[src/rtl/hb_decim_by2.sv]
// hb_decim_by2: 11-tap half-band decimate-by-2 filter stage.
//
// Consumes one full-rate sample per accepted in_valid. It emits one filtered sample for every
// second accepted input, the one accepted while the phase is odd. The centre tap is a fixed
// 0.5 implemented as a shift. The odd-index taps are zero. The even-index taps form three
// symmetric pairs, so each pair is pre-added before the multiply.
//
// Pipeline: accept edge E tags a fire bit. The tap sums are registered at E+1, the products
// at E+2, and the rounded, saturated result at E+3. out_valid is high for the cycle after
// E+3. The pipeline has no stall and no backpressure.
//
// Ports:
//   clk        clock, rising edge
//   rst        asynchronous active-high reset
//   sync_clr   synchronous clear of history, phase and pipeline (wins over in_valid)
//   in_valid   in_data accepted on this edge when high
//   in_data    signed input sample, IN_W bits
//   out_valid  one-cycle pulse marking a new out_data
//   out_data   signed decimated sample, OUT_W bits, held between pulses
module hb_decim_by2 #(
  parameter int unsigned IN_W  = 10,
  parameter int unsigned OUT_W = 10,
  parameter int          C0    = 6,
  parameter int          C1    = -38,
  parameter int          C2    = 160,
  parameter int unsigned SHIFT = 9
) (
  input  logic                    clk,
  input  logic                    rst,
  input  logic                    sync_clr,
  input  logic                    in_valid,
  input  logic signed [IN_W-1:0]  in_data,
  output logic                    out_valid,
  output logic signed [OUT_W-1:0] out_data
);

  localparam int unsigned ACC_W = 20;
  localparam int unsigned P_W   = IN_W + 1;
  localparam int unsigned TAPS  = 11;

  localparam logic signed [ACC_W-1:0] C0_W    = ACC_W'(C0);
  localparam logic signed [ACC_W-1:0] C1_W    = ACC_W'(C1);
  localparam logic signed [ACC_W-1:0] C2_W    = ACC_W'(C2);
  localparam logic signed [ACC_W-1:0] RND     = ACC_W'(1 << (SHIFT - 1));
  localparam logic signed [ACC_W-1:0] OUT_MAX = ACC_W'((1 << (OUT_W - 1)) - 1);
  localparam logic signed [ACC_W-1:0] OUT_MIN = ACC_W'(-(1 << (OUT_W - 1)));

  // Sample history; x_q[0] is the newest sample.
  logic signed [IN_W-1:0]  x_q [TAPS];
  logic                    phase_q;

  // Stage 0: fire tag for the accept edge.
  logic                    fire_q;

  // Stage 1: symmetric pre-adds and the centre sample.
  logic                    s1_valid_q;
  logic signed [P_W-1:0]   p0_q, p1_q, p2_q;
  logic signed [IN_W-1:0]  c_q;

  // Stage 2: products.
  logic                    s2_valid_q;
  logic signed [ACC_W-1:0] m0_q, m1_q, m2_q, m3_q;

  // Stage 3 combinational: sum, round half up, saturate.
  logic signed [ACC_W-1:0] acc;
  logic signed [ACC_W-1:0] rnd;
  logic signed [ACC_W-1:0] sat;

  always_comb begin
    acc = m0_q + m1_q + m2_q + m3_q;
    // Adding half an LSB, then arithmetic shifting, rounds half toward +inf.
    rnd = (acc + RND) >>> SHIFT;
    sat = rnd;
    if (rnd > OUT_MAX) begin
      sat = OUT_MAX;
    end else if (rnd < OUT_MIN) begin
      sat = OUT_MIN;
    end
  end

  // History and phase.
  always_ff @(posedge clk or posedge rst) begin
    if (rst) begin
      for (int k = 0; k < TAPS; k++) x_q[k] <= '0;
      phase_q <= 1'b0;
    end else if (sync_clr) begin
      for (int k = 0; k < TAPS; k++) x_q[k] <= '0;
      phase_q <= 1'b0;
    end else if (in_valid) begin
      x_q[0] <= in_data;
      for (int k = 1; k < TAPS; k++) x_q[k] <= x_q[k-1];
      phase_q <= ~phase_q;
    end
  end

  // Valid tags. A clear drops every in-flight output.
  always_ff @(posedge clk or posedge rst) begin
    if (rst) begin
      fire_q     <= 1'b0;
      s1_valid_q <= 1'b0;
      s2_valid_q <= 1'b0;
      out_valid  <= 1'b0;
    end else if (sync_clr) begin
      fire_q     <= 1'b0;
      s1_valid_q <= 1'b0;
      s2_valid_q <= 1'b0;
      out_valid  <= 1'b0;
    end else begin
      fire_q     <= in_valid & phase_q;
      s1_valid_q <= fire_q;
      s2_valid_q <= s1_valid_q;
      out_valid  <= s2_valid_q;
    end
  end

  // Data path. Registers load only when their stage carries a fire tag.
  always_ff @(posedge clk or posedge rst) begin
    if (rst) begin
      p0_q     <= '0;
      p1_q     <= '0;
      p2_q     <= '0;
      c_q      <= '0;
      m0_q     <= '0;
      m1_q     <= '0;
      m2_q     <= '0;
      m3_q     <= '0;
      out_data <= '0;
    end else if (sync_clr) begin
      p0_q     <= '0;
      p1_q     <= '0;
      p2_q     <= '0;
      c_q      <= '0;
      m0_q     <= '0;
      m1_q     <= '0;
      m2_q     <= '0;
      m3_q     <= '0;
      out_data <= '0;
    end else begin
      if (fire_q) begin
        p0_q <= P_W'(x_q[0]) + P_W'(x_q[10]);
        p1_q <= P_W'(x_q[2]) + P_W'(x_q[8]);
        p2_q <= P_W'(x_q[4]) + P_W'(x_q[6]);
        c_q  <= x_q[5];
      end
      if (s1_valid_q) begin
        m0_q <= C0_W * ACC_W'(p0_q);
        m1_q <= C1_W * ACC_W'(p1_q);
        m2_q <= C2_W * ACC_W'(p2_q);
        // The centre tap is exactly half of unity gain.
        m3_q <= ACC_W'(c_q) <<< (SHIFT - 1);
      end
      if (s2_valid_q) begin
        out_data <= OUT_W'(sat);
      end
    end
  end

endmodule
[config.mk]
export PLATFORM = ihp-sg13g2
export DESIGN_NAME = hb_decim_by2
export DESIGN_NICKNAME = d
export VERILOG_FILES = /design/src/rtl/hb_decim_by2.sv
export SDC_FILE = /design/constraint.sdc
export NUM_CORES = 1
export LEC_CHECK = 0
export ABC_AREA = 1
export BUFFER_PORTS_ARGS = -buffer_cell sg13g2_buf_4
export CORE_ASPECT_RATIO = 1.2
export CORE_MARGIN = 22
export CORE_UTILIZATION = 40
export CTS_CLUSTER_SIZE = 4
export DETAILED_ROUTE_END_ITERATION = 16
export PLACE_DENSITY = 0.65
export SETUP_SLACK_MARGIN = 0.02
export SYNTH_ARGS = -nofsm -noshare
export SYNTH_HDL_FRONTEND = slang
export SYNTH_SLANG_ARGS = --single-unit
[constraint.sdc]
create_clock -name clk -period 6.8 [get_ports clk]
set_input_delay 0.68 -clock clk [delete_from_list [all_inputs] [get_ports clk]]
set_output_delay 0.68 -clock clk [all_outputs]
set_load 0.1 [all_outputs]
# Word level (Yosys, flattened, before mapping)
# Cells that the tools add are included.
[classes]
n_lt_le_gt_ge = 2
bitwise_logic = 2
n_reduce_logical = 4
mux = 28
multipliers = 3
add_sub_neg = 7
[ops]
columns = ["operator", "n"]
rows = [
  ["$mux 110", 2],
  ["$mux 20", 8],
  ["$mux 11", 6],
  ["$add 20x20->20", 3],
  ["$mux 10", 6],
  ["$add 10x10->11", 3],
  ["$add 20x10->20 const B", 1],
  ["$mul 6x11->17 const A", 1],
  ["$mul 4x11->15 const A", 1],
  ["$mul 3x11->14 const A", 1],
  ["$gt 11x10->1 const B", 1],
  ["$lt 11x10->1 const B", 1],
  ["$reduce_bool 2->1", 4],
  ["$mux 1", 6],
  ["$and 1x1->1", 1],
  ["$not 1->1", 1],
]
[word_totals]
ff_bits = 248
output_inout_bits = 11
inputBits = 14

# Logic depth before layout (Yosys ltp)
# Gate-level depths: netlist of run 1.
[depth]
depth_word = 9
ltp_mapped = 30
ltp_nobuf = 30

# Worst setup path after synthesis of run 1
# Ideal clock, no wire load.
[synth_timing]
kind = "flip-flop to flip-flop"
start = "reg p1_q[4]"
end = "reg m1_q[15]"
stages_incl_launch_ff = 24
setup_ps = 123
arrival_ps = 2082
path_buffers = 1
path_slack_ps = 4596
period_less_slack_ps = 2204
cell_sequence = "dfrbpq_1 -> buf_16 -> xnor2_1 -> or2_1 -> and2_2 -> xnor2_1 -> xor2_1 -> inv_1 -> o21ai_1 -> xor2_1 -> xor2_1 -> nand2_2 -> nand2_2 -> nand2_2 -> nand2_2 -> nand2_2 -> a21oi_2 -> nand2_2 -> nand2_2 -> nand2_2 -> nand2_2 -> a21oi_2 -> o21ai_1 -> o21ai_1"
[synth_between]
elab_chain_cells = 3
[synth_lines]
columns = ["element", "line_no", "text"]
rows = [
  ["start: declaration", "57", "logic signed [P_W-1:0] p0_q, p1_q, p2_q;"],
  ["start signal: assignment", "141", "p1_q <= P_W'(x_q[2]) + P_W'(x_q[8]);"],
  ["$mul 6x11->17", "147", "m1_q <= C1_W * ACC_W'(p1_q);"],
  ["$mux 20", "145", "if (s1_valid_q) begin"],
  ["$mux 20", "128", "end else if (sync_clr) begin"],
  ["end signal: assignment", "147", ""],
  ["end: declaration", "62", "logic signed [ACC_W-1:0] m0_q, m1_q, m2_q, m3_q;"],
]
# Every way passes these cells. The select of a mux whose other input is x is not followed.
# A chain may end at the register's enable or synchronous reset.

# Worst setup path in the final report of run 1
[layout_timing]
start = "reg m1_q[7]"
end = "reg out_data[2]"
[layout_between]
elab_chain_cells = 9
elab_cells_between_ends = 10
classes_between = "4 x add/sub; 2 x order compare; 4 x mux"
[layout_lines]
columns = ["element", "line_no", "text"]
rows = [
  ["$add 20x20->20 * (3 in a row)", "70", "acc = m0_q + m1_q + m2_q + m3_q;"],
  ["$add 20x10->20 *", "72", "rnd = (acc + RND) >>> SHIFT;"],
  ["$lt 11x10->1", "76", "end else if (rnd < OUT_MIN) begin"],
  ["$mux 10", "76", ""],
  ["$mux 10 *", "74", "if (rnd > OUT_MAX) begin"],
  ["$mux 10 *", "152", "if (s2_valid_q) begin"],
  ["$mux 10 *", "128", ""],
  ["end signal: assignment", "153", "out_data <= OUT_W'(sat);"],
  ["end: declaration", "34", "output logic signed [OUT_W-1:0] out_data"],
]
# Every way passes the cells marked *; elsewhere a longest branch is shown, timed or not. The select of a mux whose other input is x is not followed.

==> results of run 1 <==
==> worst max-delay path: cells and delay by family (launching register included) <==
| family | cells | cell delay [ns] |
|---|---|---|
| DFF | 1 | 0.18 |
| and+or+nand+nor | 24 | 1.94 |
| buffers and inverters | 1 | 0.05 |
| xor gates and xnor gates | 1 | 0.23 |
| AOI/OAI and AO/OA | 1 | 0.12 |
==> power by group through the flow <==
| stage | sequential [uW] | clock [uW] | combinational (uW) |
|---|---|---|---|
| after global placement | 1790 | 0 | 89.0 |
| after floorplan | 1820 | 0 | 53.3 |
| after CTS | 1780 | 1790 | 90.4 |
| after global routing | 1780 | 1840 | 99.3 |
| after detailed placement | 1790 | 0 | 90.0 |
| final | 1780 | 1770 | 88.9 |
==> final cells by class <==
class                   count  area, sq um
inverters                 252         1377
repair buffers            123         1067
clock inverters             2        12.70
flip-flops and latches    221        10830
fillers                  3428        30850
clock buffers              65         2752
multi-input cells        1111        10320
==> layout by cell type (no fill, tap or decap), drive strengths merged <==
cell type	count
xnor2	94
or2	2
dfrbpq	221
nand3	65
nand3b	8
o21ai	255
a21o	16
nand4	1
buf	188
a21oi	85
nor3	9
nand2	357
xor2	57
nor2b	40
and2	5
nand2b	45
inv	254
a22oi	3
nor2	69
==> through the flow <==
stage | util [%] | worst slack (ns) | instances
2_1_floorplan | - | 2.171 | 1649
3_3_place_gp | 41.24 | 4.155 | 1707
3_5_place_dp | 41.24 | 4.102 | 1707
4_1_cts | 46.07 | 4.101 | 1774
5_1_grt | 46.07 | 3.760 | 1774
6_report | 46.07 | 4.184 | 1774
==> cells in the mapped netlist, drive strengths merged <==
master,instances
inv,252
nor3,9
a21oi,85
a21o,16
nand4,1
nand3,65
nor2,69
dfrbpq,221
o21ai,255
nand2,357
xor2,57
nor2b,40
xnor2,94
nand2b,45
a22oi,3
and2,5
or2,2
buf,65
nand3b,8
==> per-layer routing <==
metal / wire [um] / GRT usage (%) / up-vias
Metal5: 0 / 0 / -
Metal4: 930 / 0.03225 / 0
Metal3: 15470 / 9.596 / 89
Metal2: 20300 / 15.30 / 4218
Metal1: - / - / 5620
==> worst paths after layout <==
check | start | endpoint | cells after the start
setup / recovery | m1_q[7] | out_data[2] | 27
hold / removal | s2_valid_q | out_valid | 2
setup reg to reg | m1_q[7] | out_data[2] | 27
hold reg to reg | s2_valid_q | out_valid | 2
max in group asynchronous | rst | x_q[1] | 8
min in group asynchronous | rst | p2_q[9] | 2
==> logic make-up (layout without fill, tap and decap cells) <==
kind of cell           after synthesis  after routing  share of synthesized area (%)
AND/OR/NAND/NOR                    601            601                          20.77
AO/OA/AOI/OAI                      359            359                          14.41
buffers and inverters              317            442                          8.501
flip-flops                         221            221                          46.84
XOR/XNOR                           151            151                          9.482
==> registers in the layout, indices dropped and copies added, names as in the netlist, 10 cells and up <==
register / count
m2_q: 14
p0_q: 11
m0_q: 13
x_q: 110
m1_q: 16
p2_q: 11
p1_q: 11
c_q: 10
m3_q: 10
out_data: 10
==> flow_summary.rst, run 1 <==
.. list-table::
   :header-rows: 1

   * - Metric
     - Value
   * - Proportion of layout cells with a drive suffix above 1
     - 6.652%
   * - Number of buffers added by the clock tree synthesis step
     - 65
   * - Leak
     - 2.078 uW
   * - Slew of the pin with the lowest slew margin
     - 0.3183 ns
   * - Routability Congestion
     - 0.4720
   * - Setup repair after global routing missed its margin
     - false
   * - Power density over the cells
     - 138.1 nW/um^2
   * - Die outline height
     - 307.3 um
   * - Top-area cell type share of the netlist area
     - 46.84%
   * - Worst Setup End Kind
     - register
   * - Period utilization
     - 38.47%
   * - Status
     - finished, final reports clean
   * - Clock network fraction of design power
     - 48.6%
   * - Critical path required time
     - 7.00 ns
   * - H-tree lvl count
     - 3
   * - Post-Place Cell Area
     - 23590 sq um
   * - Synth Net Count
     - 1663
   * - Largest net degree at the start of global routing
     - 9
   * - Kind of critical path
     - reg2reg
   * - Post-layout instance area
     - 26360 sq um
   * - Data arrival, critical path
     - 2.82 ns
   * - CTS sink count
     - 221
   * - Worst Setup Start Kind
     - register
   * - Logic pwr share
     - 2.4%
   * - Switching fraction of total power
     - 15.25%
   * - Detailed Routing Iterations Pass 1
     - 4
   * - Count of nets left with antenna violations after detail routing
     - 0
   * - Maximum number of buffers from clock root to sink
     - 3
   * - Register-to-register path setup slack
     - 4.18 ns
   * - Reg clk slew, reported paths
     - 0.02 ns
   * - Portion of the post-synthesis area used by sequential elements
     - 46.84%
   * - Overall via count from detail_route
     - 9927
   * - Average routed wire per standard cell
     - 20.69 um
   * - Core footprint
     - 57210 sq um
   * - Residual DRC count
     - 0
   * - Worst-path fanout max
     - 5
   * - Relative slew margins
     - 87.30%
   * - Via count normalized by instance count
     - 5.596
   * - Area Growth Syn to Fin
     - 14.03%
   * - Fin Setup TNS
     - 0 ns
   * - Std cell rows
     - 69
   * - Number of violations of the max-capacitance limit
     - 0
   * - Worst-Skew Late Latency
     - 0.33 ns
   * - Initial core utilization
     - 40.40%
   * - Final nets
     - 1788
   * - Wire length of the first global-routing pass
     - 60340 um
   * - Peak ir drop on the vdd network
     - 15.55 mV
   * - Worst path most repeated cell
     - sg13g2_nand2_1
   * - Die Wd
     - 263.4 um
   * - Internal
     - 3082 uW
   * - GRT Overall Usage
     - 6.080%
   * - Count of distinct cell types in the synthesized netlist
     - 30
   * - Minimum clock period
     - 2.616 ns
   * - Final-report max-slew violation count
     - 0
   * - Area of the die
     - 80970 sq um
   * - Hold violation count in the final report
     - 0
   * - Diode count
     - 0
   * - Post-synth design cell area
     - 23120 sq um
   * - Post-route total power
     - 3639 uW
   * - Hold_ws
     - 0.2665 ns
   * - Critical-path cell with the highest stage delay
     - sg13g2_nand3_1
   * - Clock Root Buffer
     - sg13g2_buf_8
   * - Yosys synthesis warning count
     - 1
   * - Hold Buf Count CTS
     - 0
   * - Pins over their fanout limit
     - 0
   * - Total net switching power
     - 555.1 uW
   * - # Taps
     - 0
   * - Library cell occupying the most area in the post-synthesis netlist
     - sg13g2_dfrbpq_1
   * - Number of buffers inserted by port buffering
     - 24
   * - Achievable frequency
     - 0.3823 GHz
   * - Antenna violations before repair
     - 0
   * - Tightest Hold Check Type
     - reg2reg
   * - Initial DRC count
     - 386
   * - Leftover overflow at the end of global routing
     - 0
   * - CP peak stage delay
     - 0.26 ns
   * - I/O Pins
     - 25
   * - HPWL after detailed placement
     - 28700 um
   * - Vias in the first global route
     - 10170
   * - Seq pwr share
     - 48.9%
   * - Setup Buffers After CTS
     - 0
   * - Post-Synthesis Cells
     - 1649
   * - Total of endpoints with negative setup slack in the final report
     - 0
   * - Number of storage elements in the synthesis netlist
     - 221
   * - Final setup skew
     - 0.01546 ns
   * - Overall routed net length
     - 36710 um
   * - CTS tree
     - done
   * - Average cell area after synthesis
     - 14.02 sq um
   * - Dominant cells by area after synthesis
     - sg13g2_dfrbpq_1 (47%), sg13g2_nand2_1 (11%), sg13g2_o21ai_1 (10%)
   * - # resized after CTS
     - 0
No activity file was read; power rests on OpenSTA's default activity.
==> inputs of run 2 (changes only) <==
- clock period: 6.8 -> 2.6 ns (I/O delays scaled with it)
==> run 2 against run 1 <==
Register-to-register slack worse by 4.0 ns. Worst setup slack got worse by 4.0 ns. Clock power rose to 2.6 times the previous value. Cell count increased by 1.1%. Clock skew shrank 0.0072 ns. Sequential share of layout area shrank 0.32 points. Die area unchanged. Largest power group unchanged.
==> flow_summary.rst, run 2 (synthesis results as in run 1) <==
.. list-table::
   :header-rows: 1

   * - Metric
     - Value
   * - Min-Delay Startpoint
     - in_data[7]
   * - Status
     - finished, final reports clean
   * - Worst Setup End Kind
     - register
   * - Seq pwr share
     - 48.9% (about the same)
   * - Initial core utilization
     - 40.40% (unchanged)
   * - Area of the die
     - 80970 sq um (unchanged)
   * - Diode count
     - 0 (unchanged)
   * - Hold Buf Count CTS
     - 0 (unchanged)
   * - Register-to-register path setup slack
     - 0.20 ns (-3.99 ns)
   * - HPWL after detailed placement
     - 29360 um (+2.3%)
   * - CTS sink count
     - 221 (unchanged)
   * - Overall routed net length
     - 38470 um (+4.8%)
   * - Final nets
     - 1808 (+1.1%)
   * - Clock Root Buffer
     - sg13g2_buf_8
   * - Reg2Reg Depth
     - 24 (-11%)
   * - CTS tree
     - done
   * - Overall via count from detail_route
     - 10180 (+2.6%)
   * - Data arrival, critical path
     - 2.61 ns (-0.21 ns)
   * - Worst-path fanout max
     - 6 (+1)
   * - Max FFs per register
     - 110 (unchanged)
   * - Period utilization
     - 92.42% (+54 points)
   * - GRT Overall Usage
     - 6.247% (+0.17 points)
   * - Routability Congestion
     - 0.4714 (-0.13%)
   * - Number of violations of the max-capacitance limit
     - 0 (unchanged)
   * - Placement Setup Slack
     - 0.1982 ns (-3.904 ns)
   * - Initial DRC count
     - 381 (-1.3%)
   * - Achievable frequency
     - 0.4162 GHz (+8.9%)
   * - Final setup slack of the worst path
     - 0.1972 ns (-3.987 ns)
   * - Logic pwr share
     - 2.5% (about the same)
   * - Worst-Skew Late Latency
     - 0.33 ns (about the same)
   * - Peak-usage layer in the global routing report
     - Metal2
   * - Endpoint of the worst hold path
     - x_q[107]
   * - Core footprint
     - 57210 sq um (unchanged)
   * - Post-route total power
     - 9533 uW (+160%)
   * - Number of buffers added by the clock tree synthesis step
     - 65 (unchanged)
   * - Slew of the pin with the lowest slew margin
     - 0.3685 ns (+0.05015 ns)
   * - Area Growth Syn to Fin
     - 15.06%
   * - Final setup skew
     - 0.008217 ns (-0.007245 ns)
   * - Leak
     - 2.061 uW (-0.80%)
   * - Kind of critical path
     - reg2reg
   * - Largest net degree at the start of global routing
     - 9 (unchanged)
   * - Wire length of the first global-routing pass
     - 61980 um (+2.7%)
   * - Die outline height
     - 307.3 um (unchanged)
   * - Switching fraction of total power
     - 15.40% (+0.14 points)
   * - Clock network fraction of design power
     - 48.6% (about the same)
   * - Depth of the worst hold-timing path
     - 3 (+1)
   * - Pins over their fanout limit
     - 0 (unchanged)
   * - Register with the highest flop count
     - x_q
   * - # Taps
     - 0 (unchanged)
   * - Number of buffers inserted by port buffering
     - 24 (unchanged)
   * - Metal4 GRT Util
     - 0.09137% (+0.059 points)
   * - Residual DRC count
     - 0 (unchanged)
   * - Std cell rows
     - 69 (unchanged)
   * - Average routed wire per standard cell
     - 21.44 um (+3.6%)
   * - Total of endpoints with negative setup slack in the final report
     - 0 (unchanged)
   * - Leftover overflow at the end of global routing
     - 0 (unchanged)
   * - Metal4 routed wirelength
     - 934 um (+0.43%)
   * - Launching point of the worst reg2reg path
     - m1_q[10]
   * - Count of nets left with antenna violations after detail routing
     - 0 (unchanged)
   * - Total net switching power
     - 1468 uW (+160%)
   * - Via count normalized by instance count
     - 5.676 (+1.4%)
   * - I/O Pins
     - 25 (unchanged)
   * - Metal2 Usage GRT
     - 16.05% (+0.76 points)
   * - Fin Setup TNS
     - 0 ns (unchanged)
   * - Hold_ws
     - 0.1098 ns (-0.1567 ns)
   * - Antenna violations before repair
     - 0 (unchanged)
   * - Die Wd
     - 263.4 um (unchanged)
   * - Endpoint of the worst register-to-register path
     - out_data[7]
   * - Peak ir drop on the vdd network
     - 11.49 mV (-26%)
   * - Final-report max-slew violation count
     - 0 (unchanged)
   * - Most frequent cells in the layout
     - sg13g2_nand2_1 (328), sg13g2_o21ai_1 (255), sg13g2_inv_1 (246)
   * - Minimum clock period
     - 2.403 ns (-0.2128 ns)
   * - Metal3 layer usage reported by global route
     - 9.550% (-0.046 points)
   * - Detailed Routing Iterations Pass 1
     - 4 (unchanged)
   * - Length of routed Metal3 wiring
     - 15860 um (+2.5%)
   * - Critical path required time
     - 2.81 ns (-4.19 ns)
   * - Power density over the cells
     - 358.4 nW/um^2 (+160%)
   * - Proportion of layout cells with a drive suffix above 1
     - 8.361% (+1.7 points)
   * - Biggest registers after layout
     - x_q (110), m1_q (16), m2_q (14)
   * - Metal2 wire length
     - 21670 um (+6.7%)
   * - Commonest non-fill, non-tap cell in the layout
     - sg13g2_nand2_1
   * - Tightest Hold Check Type
     - in2reg
   * - Maximum number of buffers from clock root to sink
     - 3 (unchanged)
   * - Reg clk slew, reported paths
     - 0.02 ns (about the same)
   * - Relative slew margins
     - 85.30% (-2.0 points)
   * - H-tree lvl count
     - 3 (unchanged)
   * - Hold violation count in the final report
     - 0 (unchanged)
   * - Worst Setup Start Kind
     - register
   * - Internal
     - 8063 uW (+160%)
   * - Vias in the first global route
     - 10380 (+2.1%)
-- run 2: changes by cell type in the layout (fill, tap and decap cells not counted), sizes merged --
cell,previous run,this run
buf,188,208
-- run 2: how the worst max path moves through the flow --
stage	from	to	slack [ns]	cells after the start
finish	m1_q[10]	out_data[7]	0.20	24
global route	m0_q[7]	out_data[7]	-0.04	29
global placement	p1_q[4]	m1_q[15]	0.27	22
detailed placement	p1_q[4]	m1_q[15]	0.20	22
floorplan	rst	c_q[0]	0.24	1
CTS	m1_q[7]	out_data[7]	0.17	27
-- run 2: power groups by stage --
stage	clock, uW	combinational [uW]	sequential, uW
after floorplan	0	139	4720
final	4640	239	4660
after detailed placement	0	241	4690
after CTS	4680	242	4660
after global routing	4830	265	4660
after global placement	0	237	4690
-- run 2: final cells by class --
cell class              instances  area, sq um
multi-input cells            1111        10390
flip-flops and latches        221        10840
fillers                      3421        30620
clock buffers                  65         2752
repair buffers                143         1219
clock inverters                 2        12.70
inverters                     252         1388
-- run 2: stage by stage --
stage	util, %	instance area (sq um)	instances
2_1_floorplan	-	23120	1649
3_3_place_gp	41.32	23640	1712
3_5_place_dp	41.32	23640	1712
4_1_cts	46.15	26410	1779
5_1_grt	46.49	26600	1794
6_report	46.49	26600	1794
-- run 2: worst max-delay path: stages (launching register included) --
cell and delay [ns]:
sg13g2_dfrbpq_1 0.20, sg13g2_xnor2_1 0.13, sg13g2_xnor2_1 0.16, sg13g2_xnor2_1 0.18
sg13g2_xnor2_1 0.13, sg13g2_nand2b_2 0.09, sg13g2_nand2_1 0.05, sg13g2_nand2_1 0.05
sg13g2_nand2_1 0.05, sg13g2_nand3_1 0.13, sg13g2_nand2_2 0.06, sg13g2_nand2_1 0.06
sg13g2_nand2_2 0.05, sg13g2_nand2_2 0.06, sg13g2_nand2_2 0.04, sg13g2_nand4_1 0.10
sg13g2_nand2_2 0.06, sg13g2_nand2_1 0.05, sg13g2_nand2_1 0.04, sg13g2_nand2_1 0.06
sg13g2_xnor2_1 0.16, sg13g2_nor2_2 0.12, sg13g2_nor2_2 0.10, sg13g2_nand3_1 0.10
sg13g2_nand2_1 0.04
-- run 2: routing by layer --
metal | share of wire (%) | up-vias
Metal5 | 0 | -
Metal4 | 2.4 | 0
Metal3 | 41 | 122
Metal1 | - | 5661
Metal2 | 56 | 4399
-- run 2: repair_timing --
item                                    in CTS  in global routing
resized for setup                            0                 27
endpoints found under the setup margin       0                 11
setup buffers                                0                 15
==> inputs of run 3 (changes only) <==
- CTS_BUF_LIST: unset -> sg13g2_buf_16
==> run 3 against run 2 <==
Hold slack gained 0.055 ns. Largest cell class unchanged. Clock power up 6.7%. Die area unchanged. Non-clock buffer count unchanged. Worst setup slack better by 0.0040 ns. Critical path depth unchanged. Highest routed layer unchanged. First-iteration DRC count increased by 19%. Clock skew down 0.0019 ns. Flip-flop and latch count unchanged. Register-to-register slack about the same. Sequential share of layout area fell by 0.30 points.
==> flow_summary.rst, run 3 (synthesis results as in run 1) <==
.. list-table::
   :header-rows: 1

   * - Metric
     - Value
   * - Total of endpoints with negative setup slack in the final report
     - 0 (unchanged)
   * - H-tree lvl count
     - 3 (unchanged)
   * - Diode count
     - 0 (unchanged)
   * - Core footprint
     - 57210 sq um (unchanged)
   * - Area of the die
     - 80970 sq um (unchanged)
   * - Residual DRC count
     - 0 (unchanged)
   * - Relative slew margins
     - 84.98% (-0.32 points)
   * - Peak ir drop on the vdd network
     - 19.46 mV (+69%)
   * - Detailed Routing Iterations Pass 1
     - 5 (+1)
   * - Antenna violations before repair
     - 0 (unchanged)
   * - Hold_ws
     - 0.1646 ns (+0.05480 ns)
   * - Commonest non-fill, non-tap cell in the layout
     - sg13g2_nand2_1
   * - Data arrival, critical path
     - 2.55 ns (-0.06 ns)
   * - Status
     - finished, final reports clean
   * - Maximum number of buffers from clock root to sink
     - 3 (unchanged)
   * - CTS tree
     - done
   * - Critical-path cell with the highest stage delay
     - sg13g2_dfrbpq_1
   * - Leftover overflow at the end of global routing
     - 0 (unchanged)
   * - Number of buffers inserted by port buffering
     - 24 (unchanged)
   * - # fillers
     - 3405 (-0.47%)
   * - Count of nets left with antenna violations after detail routing
     - 0 (unchanged)
   * - Largest net degree at the start of global routing
     - 9 (unchanged)
   * - Hold violation count in the final report
     - 0 (unchanged)
   * - Worst-path fanout max
     - 6 (unchanged)
   * - Register with the highest flop count
     - x_q
   * - Period utilization
     - 92.26% (-0.15 points)
   * - Placed cell count
     - 1712 (unchanged)
   * - CP peak stage delay
     - 0.20 ns (about the same)
   * - Power density over the cells
     - 367.4 nW/um^2 (+2.5%)
   * - Critical path required time
     - 2.75 ns (-0.06 ns)
   * - Overall routed net length
     - 38650 um (+0.48%)
   * - Biggest registers after layout
     - x_q (110), m1_q (16), m2_q (14)
   * - Final setup skew
     - 0.006331 ns (-0.001887 ns)
   * - Die Wd
     - 263.4 um (unchanged)
   * - Die outline height
     - 307.3 um (unchanged)
   * - Post-Route Utilization
     - 46.83% (+0.35 points)
   * - Final-report max-slew violation count
     - 0 (unchanged)
   * - Vias in the first global route
     - 10380 (+0.029%)
   * - Initial DRC count
     - 454 (+19%)
   * - I/O Pins
     - 25 (unchanged)
   * - Number of standard cells in the layout, taps in and fillers out
     - 1794 (unchanged)
   * - # Taps
     - 0 (unchanged)
   * - Final nets
     - 1808 (unchanged)
   * - Std cell rows
     - 69 (unchanged)
   * - Slew of the pin with the lowest slew margin
     - 0.3765 ns (+0.008052 ns)
   * - Final setup slack of the worst path
     - 0.2012 ns (+0.003962 ns)
   * - Number of buffers added by the clock tree synthesis step
     - 65 (unchanged)
   * - Worst path most repeated cell
     - sg13g2_nand2_1
   * - Critical path buffer and inverter count
     - 0 (unchanged)
   * - HPWL after detailed placement
     - 29360 um (unchanged)
   * - Overall via count from detail_route
     - 10280 (+1.0%)
   * - Worst Setup Start Kind
     - register
   * - Initial core utilization
     - 40.40% (unchanged)
   * - Kind of critical path
     - reg2reg
   * - Routability Congestion
     - 0.4714 (unchanged)
   * - CTS sink count
     - 221 (unchanged)
   * - Clock Root Buffer
     - sg13g2_buf_16
   * - Proportion of layout cells with a drive suffix above 1
     - 8.417% (+0.056 points)
   * - Average routed wire per standard cell
     - 21.55 um (+0.48%)
   * - Most frequent cells in the layout
     - sg13g2_nand2_1 (328), sg13g2_o21ai_1 (255), sg13g2_inv_1 (246)
   * - Number of violations of the max-capacitance limit
     - 0 (unchanged)
   * - Placement Setup Slack
     - 0.1982 ns (unchanged)
   * - Post-route total power
     - 9845 uW (+3.3%)
   * - Max FFs per register
     - 110 (unchanged)
   * - Tightest Hold Check Type
     - in2reg
   * - Hold Buf Count CTS
     - 0 (unchanged)
   * - Worst-Skew Late Latency
     - 0.27 ns (-0.06 ns)
   * - Crit-path cells
     - xnor2_1 > xnor2_1 > xnor2_1 > xnor2_1 > nand2b_2 > nand2_1 > nand2_1 > nand2_1 > nand3_1 > nand2_2 > nand2_1 > nand2_2 > nand2_2 > nand2_2 > nand4_1 > nand2_2 > nand2_1 > nand2_1 > nand2_1 > xnor2_1 > nor2_2 > nor2_2 > nand3_1 > nand2_1
   * - GRT Overall Usage
     - 6.283% (+0.037 points)
   * - Worst Setup End Kind
     - register
   * - CP top delay family
     - simple AND/OR/NAND/NOR gates
   * - Reg clk slew, reported paths
     - 0.02 ns (about the same)
   * - Via count normalized by instance count
     - 5.732 (+1.0%)
   * - Wire length of the first global-routing pass
     - 62280 um (+0.48%)
   * - Leak
     - 2.055 uW (-0.31%)
   * - Pins over their fanout limit
     - 0 (unchanged)
   * - Area Growth Syn to Fin
     - 15.92%
   * - Achievable frequency
     - 0.4169 GHz (+0.17%)
   * - Minimum clock period
     - 2.399 ns (-0.003962 ns)
==> run 3: area by class of cell <==
class                      count  area (sq um)  share of cell area [%]
multi-input combinational   1111         10390                   38.76
clock buffer                  65          2948                   11.00
sequential                   221         10840                   40.45
timing repair buffer         143          1221                   4.557
clock inverter                 2         12.70                 0.04740
inverter                     252          1388                   5.180
==> run 3: report_power, final <==
| group | total [uW] | internal, uW | switching, uW |
|---|---|---|---|
| clock network | 4950 | 3620 | 1320 |
| logic | 239 | 69.1 | 170 |
| registers | 4660 | 4640 | 14.5 |
| total | 9840 | 8330 | 1510 |
==> run 3: repair_timing <==
item / 4_1_cts / 5_1_grt
endpoints found under the setup margin: 0 / 12
gates resized for setup: 0 / 28
setup buffers: 0 / 15
==> run 3: final timing paths <==
kind / startpoint / end / slack [ns] / depth (start not counted)
max: m1_q[10] / out_data[7] / 0.20 / 24
min: in_data[7] / x_q[107] / 0.16 / 3
max reg2reg: m1_q[10] / out_data[7] / 0.20 / 24
min reg2reg: s2_valid_q / out_valid / 0.27 / 2
max in group asynchronous: rst / x_q[0] / 1.42 / 6
min in group asynchronous: rst / x_q[63] / 0.41 / 3
==> run 3: worst reg2reg max path, delay by kind of cell (launching register included) <==
family | cells | stage delay, ns
xor+xnor | 5 | 0.76
flops | 1 | 0.20
simple gates | 19 | 1.31
==> run 3: per-layer routing <==
metal	wire length, um	global-route usage [%]
Metal5	0	0
Metal4	893	0.01075
Metal2	21950	16.45
Metal3	15810	9.432
==> run 3: per-stage QoR <==
step,setup TNS (ns),cell area (sq um)
3_3_place_gp,0,23640
3_5_place_dp,0,23640
5_1_grt,-0.1935,26800
6_report,0,26800
4_1_cts,0,26600
2_1_floorplan,0,23120
